File: config.mk
export PLATFORM = ihp-sg13g2
export DESIGN_NAME = as5600_i2c_target
export DESIGN_NICKNAME = d
export VERILOG_FILES = /design/src/rtl/as5600_i2c_target.sv
export SDC_FILE = /design/constraint.sdc
export NUM_CORES = 1
export LEC_CHECK = 0
export BUFFER_PORTS_ARGS = -buffer_cell sg13g2_buf_2
export CAP_MARGIN = 20
export CORE_UTILIZATION = 35
export CTS_BUF_LIST = sg13g2_buf_4 sg13g2_buf_8 sg13g2_buf_16
export CTS_CLUSTER_DIAMETER = 100
export DETAILED_ROUTE_END_ITERATION = 8
export GPL_ROUTABILITY_DRIVEN = 0
export GPL_TIMING_DRIVEN = 1
export PLACE_DENSITY = 0.6
export RECOVER_POWER = 25
export SYNTH_ARGS = -nofsm -noshare
export SYNTH_HDL_FRONTEND = slang
export SYNTH_SLANG_ARGS = --single-unit
File: constraint.sdc
create_clock -name clock -period 1.5 [get_ports clock]
set_input_delay 0.15 -clock clock [delete_from_list [all_inputs] [get_ports clock]]
set_output_delay 0.15 -clock clock [all_outputs]
set_load 0.005 [all_outputs]
File: src/rtl/as5600_i2c_target.sv
// AS5600-style I2C target serving STATUS / RAW ANGLE / ANGLE from a parallel angle input.
// SCL and SDA are synchronised and glitch-filtered; all bus decisions use filtered edges.
// Optional feature: define AS5600_ZPOS_EN to add the writable ZPOS register (0x01/0x02)
// and report ANGLE = raw_angle - zpos (12-bit wrap).
// Handshake: the bus is the only interface; sda_oe only ever pulls low (open drain),
// changes one clock after a filtered SCL fall (or on START/STOP), and SCL is never held.
// dbg_state exposes the FSM state (IDLE encodes as 0).
module as5600_i2c_target #(
  parameter logic [6:0] DEV_ADDR = 7'h36,
  parameter int         FILT_CYC = 3
) (
  input  logic        clock,
  input  logic        reset,
  input  logic        scl_in,
  input  logic        sda_in,
  output logic        sda_oe,
  input  logic [11:0] raw_angle,
  input  logic        magnet_det,
  output logic        busy,
  output logic        rd_done,
  output logic [7:0]  ptr,
  output logic [3:0]  dbg_state
);
  localparam int CW = (FILT_CYC < 2) ? 1 : $clog2(FILT_CYC + 1);

  typedef enum logic [3:0] {
    S_IDLE, S_ADDR, S_ADDR_ACK, S_PTR, S_PTR_ACK,
    S_WDATA, S_WDATA_ACK, S_RDATA, S_RACK, S_WAIT_STOP
  } state_t;

  // index 0 = SCL, index 1 = SDA
  logic [1:0]    r_s1, r_s2, r_f, r_fd;
  logic [CW-1:0] r_cnt [2];

  // two-flop synchroniser plus a level filter needing FILT_CYC agreeing samples
  always_ff @(posedge clock) begin
    if (reset) begin
      r_s1 <= 2'b11; r_s2 <= 2'b11; r_f <= 2'b11; r_fd <= 2'b11;
      r_cnt[0] <= '0; r_cnt[1] <= '0;
    end else begin
      r_s1 <= {sda_in, scl_in};
      r_s2 <= r_s1;
      r_fd <= r_f;
      for (int i = 0; i < 2; i++) begin
        if (r_s2[i] == r_f[i]) r_cnt[i] <= '0;
        else if (r_cnt[i] == CW'(FILT_CYC - 1)) begin
          r_f[i]   <= r_s2[i];
          r_cnt[i] <= '0;
        end else r_cnt[i] <= r_cnt[i] + 1'b1;
      end
    end
  end

  logic w_sda, w_scl_rise, w_scl_fall, w_start, w_stop;
  assign w_sda      = r_f[1];
  assign w_scl_rise = r_f[0] & ~r_fd[0];
  assign w_scl_fall = ~r_f[0] & r_fd[0];
  assign w_start    = r_f[0] & r_fd[0] & r_fd[1] & ~r_f[1];
  assign w_stop     = r_f[0] & r_fd[0] & ~r_fd[1] & r_f[1];

  state_t      r_state, w_state_nxt;
  logic [7:0]  r_shift, w_shift_nxt, r_ptr, w_ptr_nxt, r_tx, w_tx_nxt;
  logic [3:0]  r_bitcnt, w_bitcnt_nxt;
  logic        r_oe, w_oe_nxt, r_busy, w_busy_nxt, r_rd_done, w_rd_done_nxt;
  logic        r_rw, w_rw_nxt, r_snap_md, w_snap_md_nxt;
  logic [11:0] r_snap_raw, w_snap_raw_nxt, w_angle;
  logic [7:0]  w_rd_addr, w_rd_byte;

`ifdef AS5600_ZPOS_EN
  logic [11:0] r_zpos;
  logic        w_wr_en;
  assign w_angle = r_snap_raw - r_zpos;
`else
  assign w_angle = r_snap_raw;
`endif

  // RACK loads the byte after the current pointer; ADDR_ACK loads the current one
  assign w_rd_addr = (r_state == S_RACK) ? r_ptr + 8'd1 : r_ptr;

  // read register map, served from the per-transfer snapshot
  always_comb begin
    w_rd_byte = 8'h00;
    case (w_rd_addr)
      8'h0B: w_rd_byte = {2'b00, r_snap_md, 5'b00000};
      8'h0C: w_rd_byte = {4'h0, r_snap_raw[11:8]};
      8'h0D: w_rd_byte = r_snap_raw[7:0];
      8'h0E: w_rd_byte = {4'h0, w_angle[11:8]};
      8'h0F: w_rd_byte = w_angle[7:0];
`ifdef AS5600_ZPOS_EN
      8'h01: w_rd_byte = {4'h0, r_zpos[11:8]};
      8'h02: w_rd_byte = r_zpos[7:0];
`endif
      default: w_rd_byte = 8'h00;
    endcase
  end

  // protocol FSM: next state and next datapath values
  always_comb begin
    w_state_nxt    = r_state;
    w_shift_nxt    = r_shift;
    w_bitcnt_nxt   = r_bitcnt;
    w_ptr_nxt      = r_ptr;
    w_tx_nxt       = r_tx;
    w_oe_nxt       = r_oe;
    w_busy_nxt     = r_busy;
    w_rd_done_nxt  = 1'b0;
    w_rw_nxt       = r_rw;
    w_snap_raw_nxt = r_snap_raw;
    w_snap_md_nxt  = r_snap_md;
`ifdef AS5600_ZPOS_EN
    w_wr_en        = 1'b0;
`endif
    if (w_stop) begin
      w_state_nxt = S_IDLE;
      w_oe_nxt    = 1'b0;
      w_busy_nxt  = 1'b0;
    end else if (w_start) begin
      w_state_nxt  = S_ADDR;
      w_bitcnt_nxt = '0;
      w_oe_nxt     = 1'b0;
    end else begin
      case (r_state)
        S_ADDR, S_PTR, S_WDATA: begin
          if (w_scl_rise) begin
            w_shift_nxt  = {r_shift[6:0], w_sda};
            w_bitcnt_nxt = r_bitcnt + 4'd1;
          end else if (w_scl_fall && r_bitcnt == 4'd8) begin
            w_bitcnt_nxt = '0;
            w_oe_nxt     = 1'b1;
            if (r_state == S_ADDR) begin
              if (r_shift[7:1] == DEV_ADDR) begin
                w_state_nxt = S_ADDR_ACK;
                w_busy_nxt  = 1'b1;
                w_rw_nxt    = r_shift[0];
                if (r_shift[0]) begin
                  w_snap_raw_nxt = raw_angle;
                  w_snap_md_nxt  = magnet_det;
                end
              end else begin
                w_state_nxt = S_WAIT_STOP;
                w_busy_nxt  = 1'b0;
                w_oe_nxt    = 1'b0;
              end
            end else if (r_state == S_PTR) begin
              w_ptr_nxt   = r_shift;
              w_state_nxt = S_PTR_ACK;
            end else begin
              w_state_nxt = S_WDATA_ACK;
`ifdef AS5600_ZPOS_EN
              w_wr_en     = 1'b1;
`endif
            end
          end
        end
        S_ADDR_ACK: if (w_scl_fall) begin
          w_bitcnt_nxt = '0;
          if (r_rw) begin
            w_state_nxt = S_RDATA;
            w_tx_nxt    = w_rd_byte;
            w_oe_nxt    = ~w_rd_byte[7];
          end else begin
            w_state_nxt = S_PTR;
            w_oe_nxt    = 1'b0;
          end
        end
        S_PTR_ACK: if (w_scl_fall) begin
          w_state_nxt = S_WDATA;
          w_oe_nxt    = 1'b0;
        end
        S_WDATA_ACK: if (w_scl_fall) begin
          w_state_nxt = S_WDATA;
          w_oe_nxt    = 1'b0;
          w_ptr_nxt   = r_ptr + 8'd1;
        end
        S_RDATA: if (w_scl_fall) begin
          if (r_bitcnt == 4'd7) begin
            w_state_nxt  = S_RACK;
            w_oe_nxt     = 1'b0;
            w_bitcnt_nxt = '0;
          end else begin
            w_tx_nxt     = {r_tx[6:0], r_tx[7]};
            w_oe_nxt     = ~r_tx[6];
            w_bitcnt_nxt = r_bitcnt + 4'd1;
          end
        end
        S_RACK: begin
          if (w_scl_rise && w_sda) begin
            w_rd_done_nxt = 1'b1;
            w_ptr_nxt     = r_ptr + 8'd1;
            w_state_nxt   = S_WAIT_STOP;
            w_busy_nxt    = 1'b0;
          end else if (w_scl_fall) begin
            w_ptr_nxt    = r_ptr + 8'd1;
            w_tx_nxt     = w_rd_byte;
            w_oe_nxt     = ~w_rd_byte[7];
            w_state_nxt  = S_RDATA;
            w_bitcnt_nxt = '0;
          end
        end
        default: ;
      endcase
    end
  end

  // FSM and datapath registers
  always_ff @(posedge clock) begin
    if (reset) begin
      r_state <= S_IDLE; r_shift <= '0; r_bitcnt <= '0; r_ptr <= 8'h00; r_tx <= '0;
      r_oe <= 1'b0; r_busy <= 1'b0; r_rd_done <= 1'b0; r_rw <= 1'b0;
      r_snap_raw <= '0; r_snap_md <= 1'b0;
    end else begin
      r_state <= w_state_nxt; r_shift <= w_shift_nxt; r_bitcnt <= w_bitcnt_nxt;
      r_ptr <= w_ptr_nxt; r_tx <= w_tx_nxt; r_oe <= w_oe_nxt; r_busy <= w_busy_nxt;
      r_rd_done <= w_rd_done_nxt; r_rw <= w_rw_nxt;
      r_snap_raw <= w_snap_raw_nxt; r_snap_md <= w_snap_md_nxt;
    end
  end

`ifdef AS5600_ZPOS_EN
  // ZPOS register write on completion of a data byte addressed at 0x01/0x02
  always_ff @(posedge clock) begin
    if (reset) r_zpos <= 12'h000;
    else if (w_wr_en) begin
      if (r_ptr == 8'h01) r_zpos[11:8] <= r_shift[3:0];
      else if (r_ptr == 8'h02) r_zpos[7:0] <= r_shift;
    end
  end
`endif

  assign sda_oe    = r_oe;
  assign busy      = r_busy;
  assign rd_done   = r_rd_done;
  assign ptr       = r_ptr;
  assign dbg_state = r_state;
endmodule

After elaboration in Yosys (flattened, before gate mapping)

Memory sizes are Yosys's and may differ from the RTL's.
Cells that the tools add are included.

Muxes and demuxes: 86
Bitwise logic cells: 25
Eq/ne operators: 44
Reduce and logical (&&, ||, !) cells: 27
Add/sub/neg operators: 4

Operators with widths:

| cell                                                | count |
|---|---|
| two-way mux 8 bit                                   | 13 |
| case mux 8 bit (3 select lines)                     | 3 |
| two-way mux 4 bit                                   | 17 |
| two-way mux 1 bit                                   | 41 |
| equality test 8 x 4 -> 1 bit, second input constant | 5 |
| AND reduction 8 bit                                 | 4 |
| inequality test 2 bit, second input constant        | 12 |
| equality test 4 x 3 -> 1 bit, second input constant | 5 |
| case mux 4 bit (5 select lines)                     | 1 |
| inequality test 3 bit, second input constant        | 6 |
| case mux 4 bit (4 select lines)                     | 1 |
| two-way mux 2 bit                                   | 7 |
| AND reduction 7 bit                                 | 2 |
| inverter 1 bit                                      | 12 |
| nonzero test 5 bit                                  | 2 |
| AND reduction 9 bit                                 | 1 |
| adder 8 x 1 -> 8 bit, second input constant         | 1 |
| equality test 4 x 2 -> 1 bit, second input constant | 2 |
| equality test 4 bit, second input constant          | 2 |
| OR reduction 2 bit                                  | 4 |
| bitwise AND 1 bit                                   | 7 |
| equality test 7 x 6 -> 1 bit, second input constant | 1 |
| bitwise OR 1 bit                                    | 6 |
| AND reduction 6 bit                                 | 1 |
| 22 further kinds                                    | 30 |

Bits in registers: 57
RAM bits: 4
Memories: 1
Logic and storage cells: 204
Input port bits: 17
Output and inout bits: 15

Memories:

| memory | words | bits a word | read ports | clocked after Yosys merged registers in | write ports | RTL line | source |
|---|---|---|---|---|---|---|---|
| r_cnt  | 2     | 2           | 2          | 0                                       | 2           | 33       | `logic [CW-1:0] r_cnt [2];` |

Logic depth before layout (Yosys ltp)

Gate-level depths: netlist (run 1).

Word-level depth: 9
Mapped depth: 9
Mapped depth without buffers: 6

Least setup slack after synthesis (run 1)

OpenSTA, ideal clock, no wires.

Path kind: flip-flop to flip-flop
Start: register r_fd[0]
End: register r_state[3] (netlist: dbg_state[3])
Required time: 1369 ps
Setup time: 131 ps
Path buffers: 0
Clock period less this slack: 1261 ps
Path slack: 239 ps
Arrival: 1130 ps
Cell stages (with the launch flop): 7
Cell sequence: dfrbpq_1 > nor2b_2 > nand3_1 > a221oi_1 > o21ai_1 > and2_1 > nor3_1

Longest elaborated chain between the ends: 5
Elaborated cells on any way between the ends: 20
Those cells by class: eq/ne: 6; mux: 2; bitwise: 8; reduce/logical: 4

Ends and longest elaborated chain:

| what                                                                                    | RTL line | source |
|---|---|---|
| from (decl)                                                                             | 32       | `logic [1:0] r_s1, r_s2, r_f, r_fd;` |
| from (signal assigned)                                                                  | 43       | `r_fd <= r_f;` |
| inverter 1 bit                                                                          | 56       | `assign w_scl_rise = r_f[0] & ~r_fd[0];` |
| bitwise AND 1 bit                                                                       | 56       |  |
| logical AND 1 bit                                                                       | 187      | `if (w_scl_rise && w_sda) begin` |
| inequality test 3 x 2 -> 1 bit (no source line) or two-way mux 4 bit (tied branches)    | n/a      |  |
| AND reduction 8 bit (no source line) or case mux 4 bit (5 select lines) (tied branches) | n/a      |  |
| to (signal assigned)                                                                    | 212      | `r_state <= w_state_nxt; r_shift <= w_shift_nxt; r_bitcnt <= w_bitcnt_nxt;` |
| to (decl)                                                                               | 61       | `state_t r_state, w_state_nxt;` |

Parallel ways exist; a longest one is shown, timed or not.
A chain may end at the register's enable or synchronous reset.

Final worst setup path (run 1)

Start: register r_state[3] (netlist: dbg_state[3])
End: register r_tx[0]

Longest elaborated chain between the ends: 8
Elaborated cells on any way between the ends: 25
Those cells by class: eq/ne: 14; mux: 7; reduce/logical: 4

Ends and longest elaborated chain:

| what                                        | RTL line | source |
|---|---|---|
| equality test 4 bit                         | 78, 122  |  |
| two-way mux 8 bit                           | 78       | `assign w_rd_addr = (r_state == S_RACK) ? r_ptr + 8'd1 : r_ptr;` |
| equality test 8 x 4 -> 1 bit                | 83       | `case (w_rd_addr)` |
| OR reduction 2 bit (no source line)         | n/a      |  |
| case mux 8 bit (3 select lines)             | 83       |  |
| two-way mux 8 bit, on equally long branches | 192, 157 |  |
| two-way mux 8 bit, on equally long branches | 187, 155 |  |
| case mux 8 bit (3 select lines)             | 122      | `case (r_state)` |
| to (signal assigned)                        | 213      | `r_ptr <= w_ptr_nxt; r_tx <= w_tx_nxt; r_oe <= w_oe_nxt; r_busy <= w_busy_nxt;` |
| to (decl)                                   | 62       | `logic [7:0] r_shift, w_shift_nxt, r_ptr, w_ptr_nxt, r_tx, w_tx_nxt;` |

Parallel ways exist; a longest one is shown, timed or not. The select of a mux whose other input is x is not followed.

==> flow_summary.json, run 1 <==
{
  "outcome": "finished, violations left",
  "violations": "max-fanout violations",
  "synthCells": 412,
  "grt_pass1_vias": 3333,
  "hold_class": "input port to register",
  "crit_path_start_kind": "register",
  "endpoint_kind": "register",
  "place_hpwl_um": 9710,
  "start_util": 0.357,
  "path_cells": "nor2b_1, nand3_1, mux2_1, nor3_1, a22oi_1, a21oi_1",
  "min_period_over_period": 0.941,
  "synth_mux_area_frac": 0.0257,
  "synthXorXnorAreaFrac": 0.0251,
  "setup_violations": 0,
  "routed_via_density": 5.73,
  "diodes": 0,
  "die_h_um": 170,
  "max-cap-violations": 0,
  "portBuffers": 31,
  "die_w_um": 170,
  "skew_ns": 0.0120,
  "routed-wl-metal4_um": 271,
  "grt_antenna_before_repair": 0,
  "synth.area.top_cells": "dfrbpq_1 (47%), nand2_1 (7.9%), a21oi_1 (6.9%)",
  "ant_nets": 0,
  "multi_input_area_um2": 3040,
  "yosysWarnings": 1,
  "path_class": "register to register",
  "ys_types": 35,
  "htree_levels": 4,
  "layout_commonest_cell": "nand2_1",
  "rsz0062_at_grt": "true",
  "tightest_slew_ns": 0.330,
  "clk_pin_slew_ns": 0.03,
  "ys_seq_elements": 61,
  "metal2_length_um": 6520,
  "firstDrtPassIters": 4,
  "io_pins": 32,
  "clock_sinks": 61,
  "drc": 0,
  "syn_area_um2": 6360,
  "synth_comb_area_leader": "simple AND/OR/NAND/NOR gates",
  "grt_max_degree": 17,
  "cts_buffer_depth": 2,
  "vias": 3261,
  "hold_violations": 0,
  "slew_viol_final": 0,
  "cpPeakStageDelay_ns": 0.29,
  "clock_latency_ns": 0.46,
  "timing.final.ws_setup_ns": 0.0890,
  "synth_top_area_cell": "dfrbpq_1",
  "row_count": 35,
  "syn_avg_cell_area_um2": 15.4,
  "cts-buffers-inserted": 17,
  "required_ns": 1.83,
  "grt.total_usage": 0.0616,
  "core_area_um2": 17800,
  "post-route-min-period_ns": 1.41,
  "cts-root-buf": "buf_4",
  "seq_area_um2": 2990,
  "nWellTaps": 0,
  "area_delta_synth_final_pct": 29.6,
  "wl_metal3_um": 5600,
  "drv_fanout": 1,
  "cts_tree": "built",
  "fin_setup_tns_ns": 0,
  "critical_path.max_fanout": 7,
  "drive_gt1_frac": 0.112,
  "ir_drop_uv": 3330,
  "slew_headroom": 0.868,
  "mostFrequentLayoutCells": "nand2_1 (68), dfrbpq_1 (61), tiehi (61), buf_1 (50), a21oi_1 (46)",
  "dieArea_um2": 28800,
  "slowest_stage": "nor3_1",
  "nets": 585,
  "cp.arrival_ns": 1.74,
  "synth_compound_area_frac": 0.177,
  "routed_wl_um": 12400,
  "dr.max_layer_used": "Metal5",
  "gr-total-overflow": 0,
  "drtIter0Drc": 169,
  "yosys.area_share.simple": 0.247,
  "ys_seq_area_frac": 0.470,
  "grt_pass1_wl_um": 20100,
  "power_per_cell_area_nw_per_um2": 545,
  "power.leakage_nw": 637,
  "dp_slack_ns": 0.0396,
  "max_freq_mhz": 709,
  "final.fill_count": 1090,
  "wl_per_cell_um": 21.8,
  "synth_top_area_share": 0.470
}
[worst max-delay path: cells and delay by family, from the launching register on]
kind	cells	cell delay (ns)
compound gates	2	0.21
flops	1	0.24
mux	1	0.21
simple gates	3	0.61
[final timing paths]
path / from / to / slack, ns / depth (start not counted)
worst max-delay path: dbg_state[3] / r_tx[0] / 0.09 / 6
worst min-delay path: sda_in / r_s1[1] / 0.22 / 3
worst max register to register: dbg_state[3] / r_tx[0] / 0.09 / 6
worst min register to register: r_cnt[1][0] / r_cnt[1][0] / 0.28 / 1
[layout make-up]
type | instances | area share
Sequential cell | 61 | 0.363
Multi-Input combinational cell | 315 | 0.370
Tie cell | 61 | 0.0537
Clock buffer | 17 | 0.0899
Timing Repair Buffer | 98 | 0.113
Inverter | 14 | 0.00925
Clock inverter | 3 | 0.00198
[synth_stat cells (all sizes together)]
| library cell | n |
|---|---|
| a21o | 3 |
| a21oi | 49 |
| a221oi | 11 |
| a22oi | 17 |
| and2 | 6 |
| and3 | 2 |
| and4 | 1 |
| buf | 21 |
| dfrbpq | 61 |
| inv | 14 |
| mux2 | 9 |
| nand2 | 69 |
| nand2b | 9 |
| nand3 | 10 |
| nand3b | 3 |
| nand4 | 4 |
| nor2 | 28 |
| nor2b | 13 |
| nor3 | 11 |
| nor4 | 10 |
| o21ai | 32 |
| or2 | 14 |
| or3 | 3 |
| tiehi | 1 |
| xnor2 | 10 |
| xor2 | 1 |
[metrics by stage]
stage	hold WS (ns)	instances	utilization	power (W)	cell area [um2]
floorplan	0.252	472	-	0.00224	6790
global placement	0.264	531	0.404	0.00226	7180
detailed placement	0.268	531	0.404	0.00226	7180
CTS	0.201	567	0.461	0.00453	8190
global route	0.194	569	0.463	0.00462	8240
finish	0.218	569	0.463	0.00449	8240
[where the power goes]
part / switching, W / internal [W]
Clock: 0.000587 / 0.00163
Combinational: 0.0000439 / 0.0000393
Sequential: 0.00000176 / 0.00218
Total: 0.000632 / 0.00385
[registers in the layout, summed over array words and instances (netlist names), 4 cells and up]
name	cells
r_snap_raw	12
r_bitcnt	4
r_cnt	4
r_shift	8
dbg_state	4
ptr	8
r_tx	8
[cells by family (layout without fill, tap and decap cells)]
kind of cell	after synthesis	in the layout
and+or+nand+nor	183	183
xor gates and xnor gates	11	11
DFF	61	61
other	1	61
buffers and inverters	35	132
muxes	9	9
AOI/OAI and AO/OA	112	112
[per-layer routing]
layer	up-vias	track usage
Metal5	-	0
Metal2	1441	0.149
Metal3	61	0.103
Metal4	7	0
Metal1	1752	-
[what timing repair did]
item / CTS / global route
hold buffers: 16 / 0
hold endpoints to repair: 18 / 0
setup endpoints to repair: 0 / 27
gates resized for setup: 0 / 7
setup buffers: 0 / 2
Note: power is estimated with default switching activity, not from simulation.
==> inputs of run 2 (changes only) <==
Settings changed: PLACE_DENSITY 0.6 to 0.5.
==> run 2 against run 1 <==
The flow still finishes with violations (max-fanout violations). Clock power hardly changed. Critical path depth is 2 higher. Sequential share of layout area decreased by 0.33 points. Wire length rose by 7.6%. Die area unchanged. Sequential power about the same. Cell area rose by 0.99%. Cell count grew 1.4%. Via count rose by 1.3%. Global-route usage is 0.34 points higher. Critical path type unchanged. Critical endpoint is now ptr[0]. Largest cell class unchanged.
==> flow_summary.json, run 2 (same netlist as run 1, synthesis figures left out) <==
{
  "drc": 0,
  "start_util": 0.357,
  "cts-root-buf": "buf_4",
  "cp.arrival_ns": 1.73,
  "post-route-min-period_ns": 1.39,
  "wl_per_cell_um": 23.1,
  "layout_commonest_cell": "nand2_1",
  "min_from": "sda_in",
  "reg2reg_depth": 8,
  "drv_fanout": 1,
  "rsz0062_at_grt": "true",
  "io_pins": 32,
  "dieArea_um2": 28800,
  "drtIter0Drc": 125,
  "row_count": 35,
  "r2r_slack_ns": 0.11,
  "tightest_slew_ns": 0.329,
  "routed-wl-metal4_um": 311,
  "metal2_length_um": 6900,
  "dp_slack_ns": 0.0500,
  "nWellTaps": 0,
  "grt_max_degree": 17,
  "path_class": "register to register",
  "area_delta_synth_final_pct": 30.9,
  "min_to": "r_s1[1]",
  "wl_metal3_um": 6140,
  "cts_tree": "built",
  "cp.buffers_inverters": 2,
  "largest_reg_flops": 12,
  "setup_violations": 0,
  "slowest_stage": "dfrbpq_1",
  "outcome": "finished, violations left",
  "power_per_cell_area_nw_per_um2": 542,
  "hold_depth": 3,
  "clock_latency_ns": 0.46,
  "routed_via_density": 5.72,
  "grt.total_usage": 0.0651,
  "metal4_usage": 0,
  "slew_headroom": 0.869,
  "core_area_um2": 17800,
  "mostFrequentLayoutCells": "nand2_1 (68), tiehi (61), dfrbpq_1 (60), buf_1 (60), a21oi_1 (46)",
  "gr-total-overflow": 0,
  "placed_cells": 529,
  "htree_levels": 4,
  "portBuffers": 31,
  "post-route-util": 0.468,
  "clock_sinks": 61,
  "min_period_over_period": 0.928,
  "required_ns": 1.84,
  "use_metal3": 0.110,
  "skew_ns": 0.00365,
  "final_cells": 577,
  "cts_buffer_depth": 2,
  "violations": "max-fanout violations",
  "die_w_um": 170,
  "routed_wl_um": 13300,
  "fin_setup_tns_ns": 0,
  "vias": 3302,
  "cts-buffers-inserted": 17,
  "drive_gt1_frac": 0.114,
  "crit_path_start_kind": "register",
  "max-cap-violations": 0,
  "grt_pass1_vias": 3422,
  "critical_path.max_fanout": 4,
  "grt_pass1_wl_um": 21200,
  "diodes": 0,
  "endpoint_kind": "register",
  "ant_nets": 0,
  "firstDrtPassIters": 4,
  "grt_antenna_before_repair": 0,
  "timing.final.ws_setup_ns": 0.108,
  "hold_class": "input port to register",
  "grt-busiest-layer": "Metal2",
  "die_h_um": 170,
  "clk_pin_slew_ns": 0.03,
  "cpPeakStageDelay_ns": 0.21,
  "use_metal2": 0.154,
  "path_cells": "nor2b_1, nand3_1, buf_1, buf_1, o21ai_1, nand2b_1, o21ai_1, and3_1",
  "max_freq_mhz": 718,
  "power.leakage_nw": 624,
  "slew_viol_final": 0,
  "nets": 593,
  "critPathTopFamily": "simple AND/OR/NAND/NOR gates",
  "hold_violations": 0,
  "timing.rr.start": "r_bitcnt[3]",
  "top_register": "r_snap_raw",
  "rr_endpoint": "ptr[0]",
  "ir_drop_uv": 10300,
  "place_hpwl_um": 10100
}
## run 2: routing by layer
layer,vias to the layer above,share of wire
Metal1,1765,-
Metal2,1474,0.52
Metal3,63,0.46
Metal4,0,0.023
Metal5,-,0
## run 2: stage by stage
step	power (W)	hold WS, ns	instance area, um2
after floorplan	0.00224	0.252	6790
after global routing	0.00465	0.199	8320
after global placement	0.00226	0.264	7160
after detailed placement	0.00226	0.269	7160
after CTS	0.00456	0.208	8180
final	0.00451	0.221	8320
## run 2: worst max path at each step
stage | startpoint | to | slack [ns] | depth (start not counted)
3_3_place_gp | r_bitcnt[3] | dbg_state[1] | 0.04 | 6
6_report | r_bitcnt[3] | ptr[0] | 0.11 | 8
5_1_grt | r_shift[5] | r_snap_raw[0] | -0.02 | 7
2_1_floorplan | r_fd[0] | dbg_state[3] | 0.24 | 6
3_5_place_dp | r_shift[5] | r_snap_md | 0.05 | 7
4_1_cts | r_shift[5] | r_snap_raw[0] | 0.02 | 7
## run 2: worst reg2reg max path, stage by stage, from the launching register on
cell and delay (ns):
dfrbpq_1 0.21, nor2b_1 0.18, nand3_1 0.18, buf_1 0.11, buf_1 0.07, o21ai_1 0.12
nand2b_1 0.15, o21ai_1 0.12, and3_1 0.13
## run 2: layout make-up
| type | count | area (um2) |
|---|---|---|
| fillers | 1128 | 9460 |
| flip-flops and latches | 61 | 2990 |
| inverters | 14 | 76.2 |
| clock inverters | 3 | 16.3 |
| clock buffers | 17 | 740 |
| tie cells | 61 | 443 |
| repair buffers | 106 | 989 |
| multi-input cells | 315 | 3060 |
## run 2: timing repair
| item | in CTS | in global routing |
|---|---|---|
| hold buffers | 16 | 0 |
| endpoints found under the setup margin | 0 | 30 |
| setup buffers | 0 | 12 |
| hold endpoints to repair | 18 | 0 |
| gates resized for setup | 0 | 11 |
## run 2: where the power goes
group / internal [W] / switching, W
combinational: 0.0000390 / 0.0000444
sequential: 0.00218 / 0.00000178
clock: 0.00163 / 0.000612
total: 0.00385 / 0.000658
==> inputs of run 3 (changes only) <==
Settings changed: BUFFER_PORTS_ARGS -buffer_cell sg13g2_buf_2 to unset, CTS_BUF_LIST sg13g2_buf_4 sg13g2_buf_8 sg13g2_buf_16 to unset, DONT_BUFFER_PORTS set to 1, PLACE_DENSITY 0.5 to 0.48.
==> run 3 against run 2 <==
The flow finishes with violations (negative hold slack, max-fanout violations). Sequential cell count stayed put. Highest routed layer unchanged. Clock skew is 0.0047 ns higher. Largest cell class unchanged. Combinational power down 31%. Largest power group is now sequential cells. Utilization down 2.8 points. Wire length is 0.48% higher. First-iteration DRC count increased by 10%. Die area unchanged. Critical endpoint is now dbg_state[1]. Critical path type unchanged.
==> flow_summary.json, run 3 (same netlist as run 1, synthesis figures left out) <==
{
  "crit_start": "r_bitcnt[3]",
  "row_count": 35,
  "crit_path_start_kind": "register",
  "ant_nets": 0,
  "grt_max_degree": 39,
  "io_pins": 32,
  "wl_metal3_um": 6560,
  "cts-buffers-inserted": 17,
  "wl_per_cell_um": 24.1,
  "drtIter0Drc": 138,
  "slew_headroom": 0.897,
  "place_hpwl_um": 9950,
  "die_h_um": 170,
  "grt.total_usage": 0.0645,
  "core_area_um2": 17800,
  "min_period_over_period": 0.944,
  "grt_pass1_wl_um": 21000,
  "start_util": 0.357,
  "routed_via_density": 5.84,
  "diodes": 0,
  "clock_latency_ns": 0.33,
  "required_ns": 1.70,
  "clock_sinks": 61,
  "outcome": "finished, violations left",
  "placed_cells": 505,
  "drc": 0,
  "cts_buffer_depth": 2,
  "area_delta_synth_final_pct": 22.9,
  "min_from": "reset",
  "post-route-util": 0.439,
  "clk_pin_slew_ns": 0.03,
  "endpoint_kind": "register",
  "timing.rr.start": "r_bitcnt[3]",
  "dieArea_um2": 28800,
  "ir_drop_uv": 9240,
  "hold_violations": 25,
  "cts_tree": "built",
  "critical_path.max_fanout": 4,
  "finalPower_w": 0.00352,
  "skew_ns": 0.00833,
  "routed-wl-metal4_um": 219,
  "timing.hold.ws_ns": -0.113,
  "metal2_length_um": 6630,
  "violations": "negative hold slack, max-fanout violations",
  "layout_commonest_cell": "nand2_1",
  "max_freq_mhz": 706,
  "post-route-min-period_ns": 1.42,
  "path_class": "register to register",
  "drive_gt1_frac": 0.0863,
  "power_per_cell_area_nw_per_um2": 450,
  "portBuffers": 0,
  "gr-total-overflow": 0,
  "grt_pass1_vias": 3378,
  "fin_setup_tns_ns": 0,
  "grt_antenna_before_repair": 0,
  "cp.arrival_ns": 1.62,
  "nWellTaps": 0,
  "cts-root-buf": "buf_4",
  "largest_reg_flops": 12,
  "htree_levels": 4,
  "die_w_um": 170,
  "max-cap-violations": 0,
  "tightest_slew_ns": 0.257,
  "power.leakage_nw": 646,
  "slowest_stage": "a221oi_1",
  "setup_violations": 0,
  "hold_class": "input port to register",
  "routed_wl_um": 13400,
  "slew_viol_final": 0,
  "final_cells": 556,
  "drv_fanout": 1,
  "firstDrtPassIters": 4,
  "mostFrequentLayoutCells": "nand2_1 (69), tiehi (61), dfrbpq_1 (60), buf_1 (53), a21oi_1 (46)",
  "nets": 572,
  "top_register": "r_snap_raw",
  "hold_buffers": 21,
  "path_cells": "nor2b_1, nand3_1, a221oi_1, o21ai_1, buf_2, mux2_1, nor2_1",
  "vias": 3246,
  "cpPeakStageDelay_ns": 0.26
}
## run 3: cell types whose count changed in the layout (fill, tap and decap cells not counted), moves of 5 or more
| cell | before | now |
|---|---|---|
| buf_1 | 60 | 53 |
| buf_8 | 1 | 16 |
| dlygate4sd3_1 | 16 | 21 |
| buf_2 | 28 | 10 |
| buf_16 | 16 | 0 |
## run 3: power by group
part | internal, W | total, W | switching (W)
registers | 0.00218 | 0.00218 | 0.00000191
logic | 0.0000267 | 0.0000575 | 0.0000307
clock network | 0.000807 | 0.00128 | 0.000470
total | 0.00302 | 0.00352 | 0.000503
## run 3: final timing paths
check	cells after the start	slack [ns]	endpoint
setup / recovery	7	0.08	dbg_state[1]
hold reg to reg	2	0.29	r_snap_raw[9]
hold / removal	1	-0.11	ptr[6]
setup reg to reg	7	0.08	dbg_state[1]
## run 3: through the flow
step / cell area [um2] / worst slack (ns)
after floorplan: 6790 / 0.239
after global placement: 6920 / 0.00271
after detailed placement: 6920 / 0.0233
after CTS: 7670 / 0.00974
after global routing: 7810 / -0.0471
final: 7810 / 0.0835
## run 3: area by class of cell
class | count | area (um2)
Clock inverter | 3 | 16.3
Timing Repair Buffer | 85 | 833
Clock buffer | 17 | 392
Fill cell | 1141 | 9970
Tie cell | 61 | 443
Inverter | 14 | 76.2
Multi-Input combinational cell | 315 | 3060
Sequential cell | 61 | 2990
## run 3: what timing repair did
item / 4_1_cts / 5_1_grt
setup buffers: 0 / 10
pin swaps: 0 / 3
resized for setup: 1 / 13
endpoints found under the setup margin: 1 / 35
endpoints found under the hold margin: 33 / 23
## run 3: critical path: cells and delay by family (launching register included)
family,cells,cell delay [ns]
simple gates,3,0.44
compound gates,2,0.41
flops,1,0.20
mux,1,0.13
buf+inv,1,0.11
## run 3: layer usage
layer   vias up  part of all wire  GRT usage
Metal5        -                 0          0
Metal4        0             0.016          0
Metal3       45              0.49      0.116
Metal2     1485              0.49      0.145
Metal1     1716                 -          -
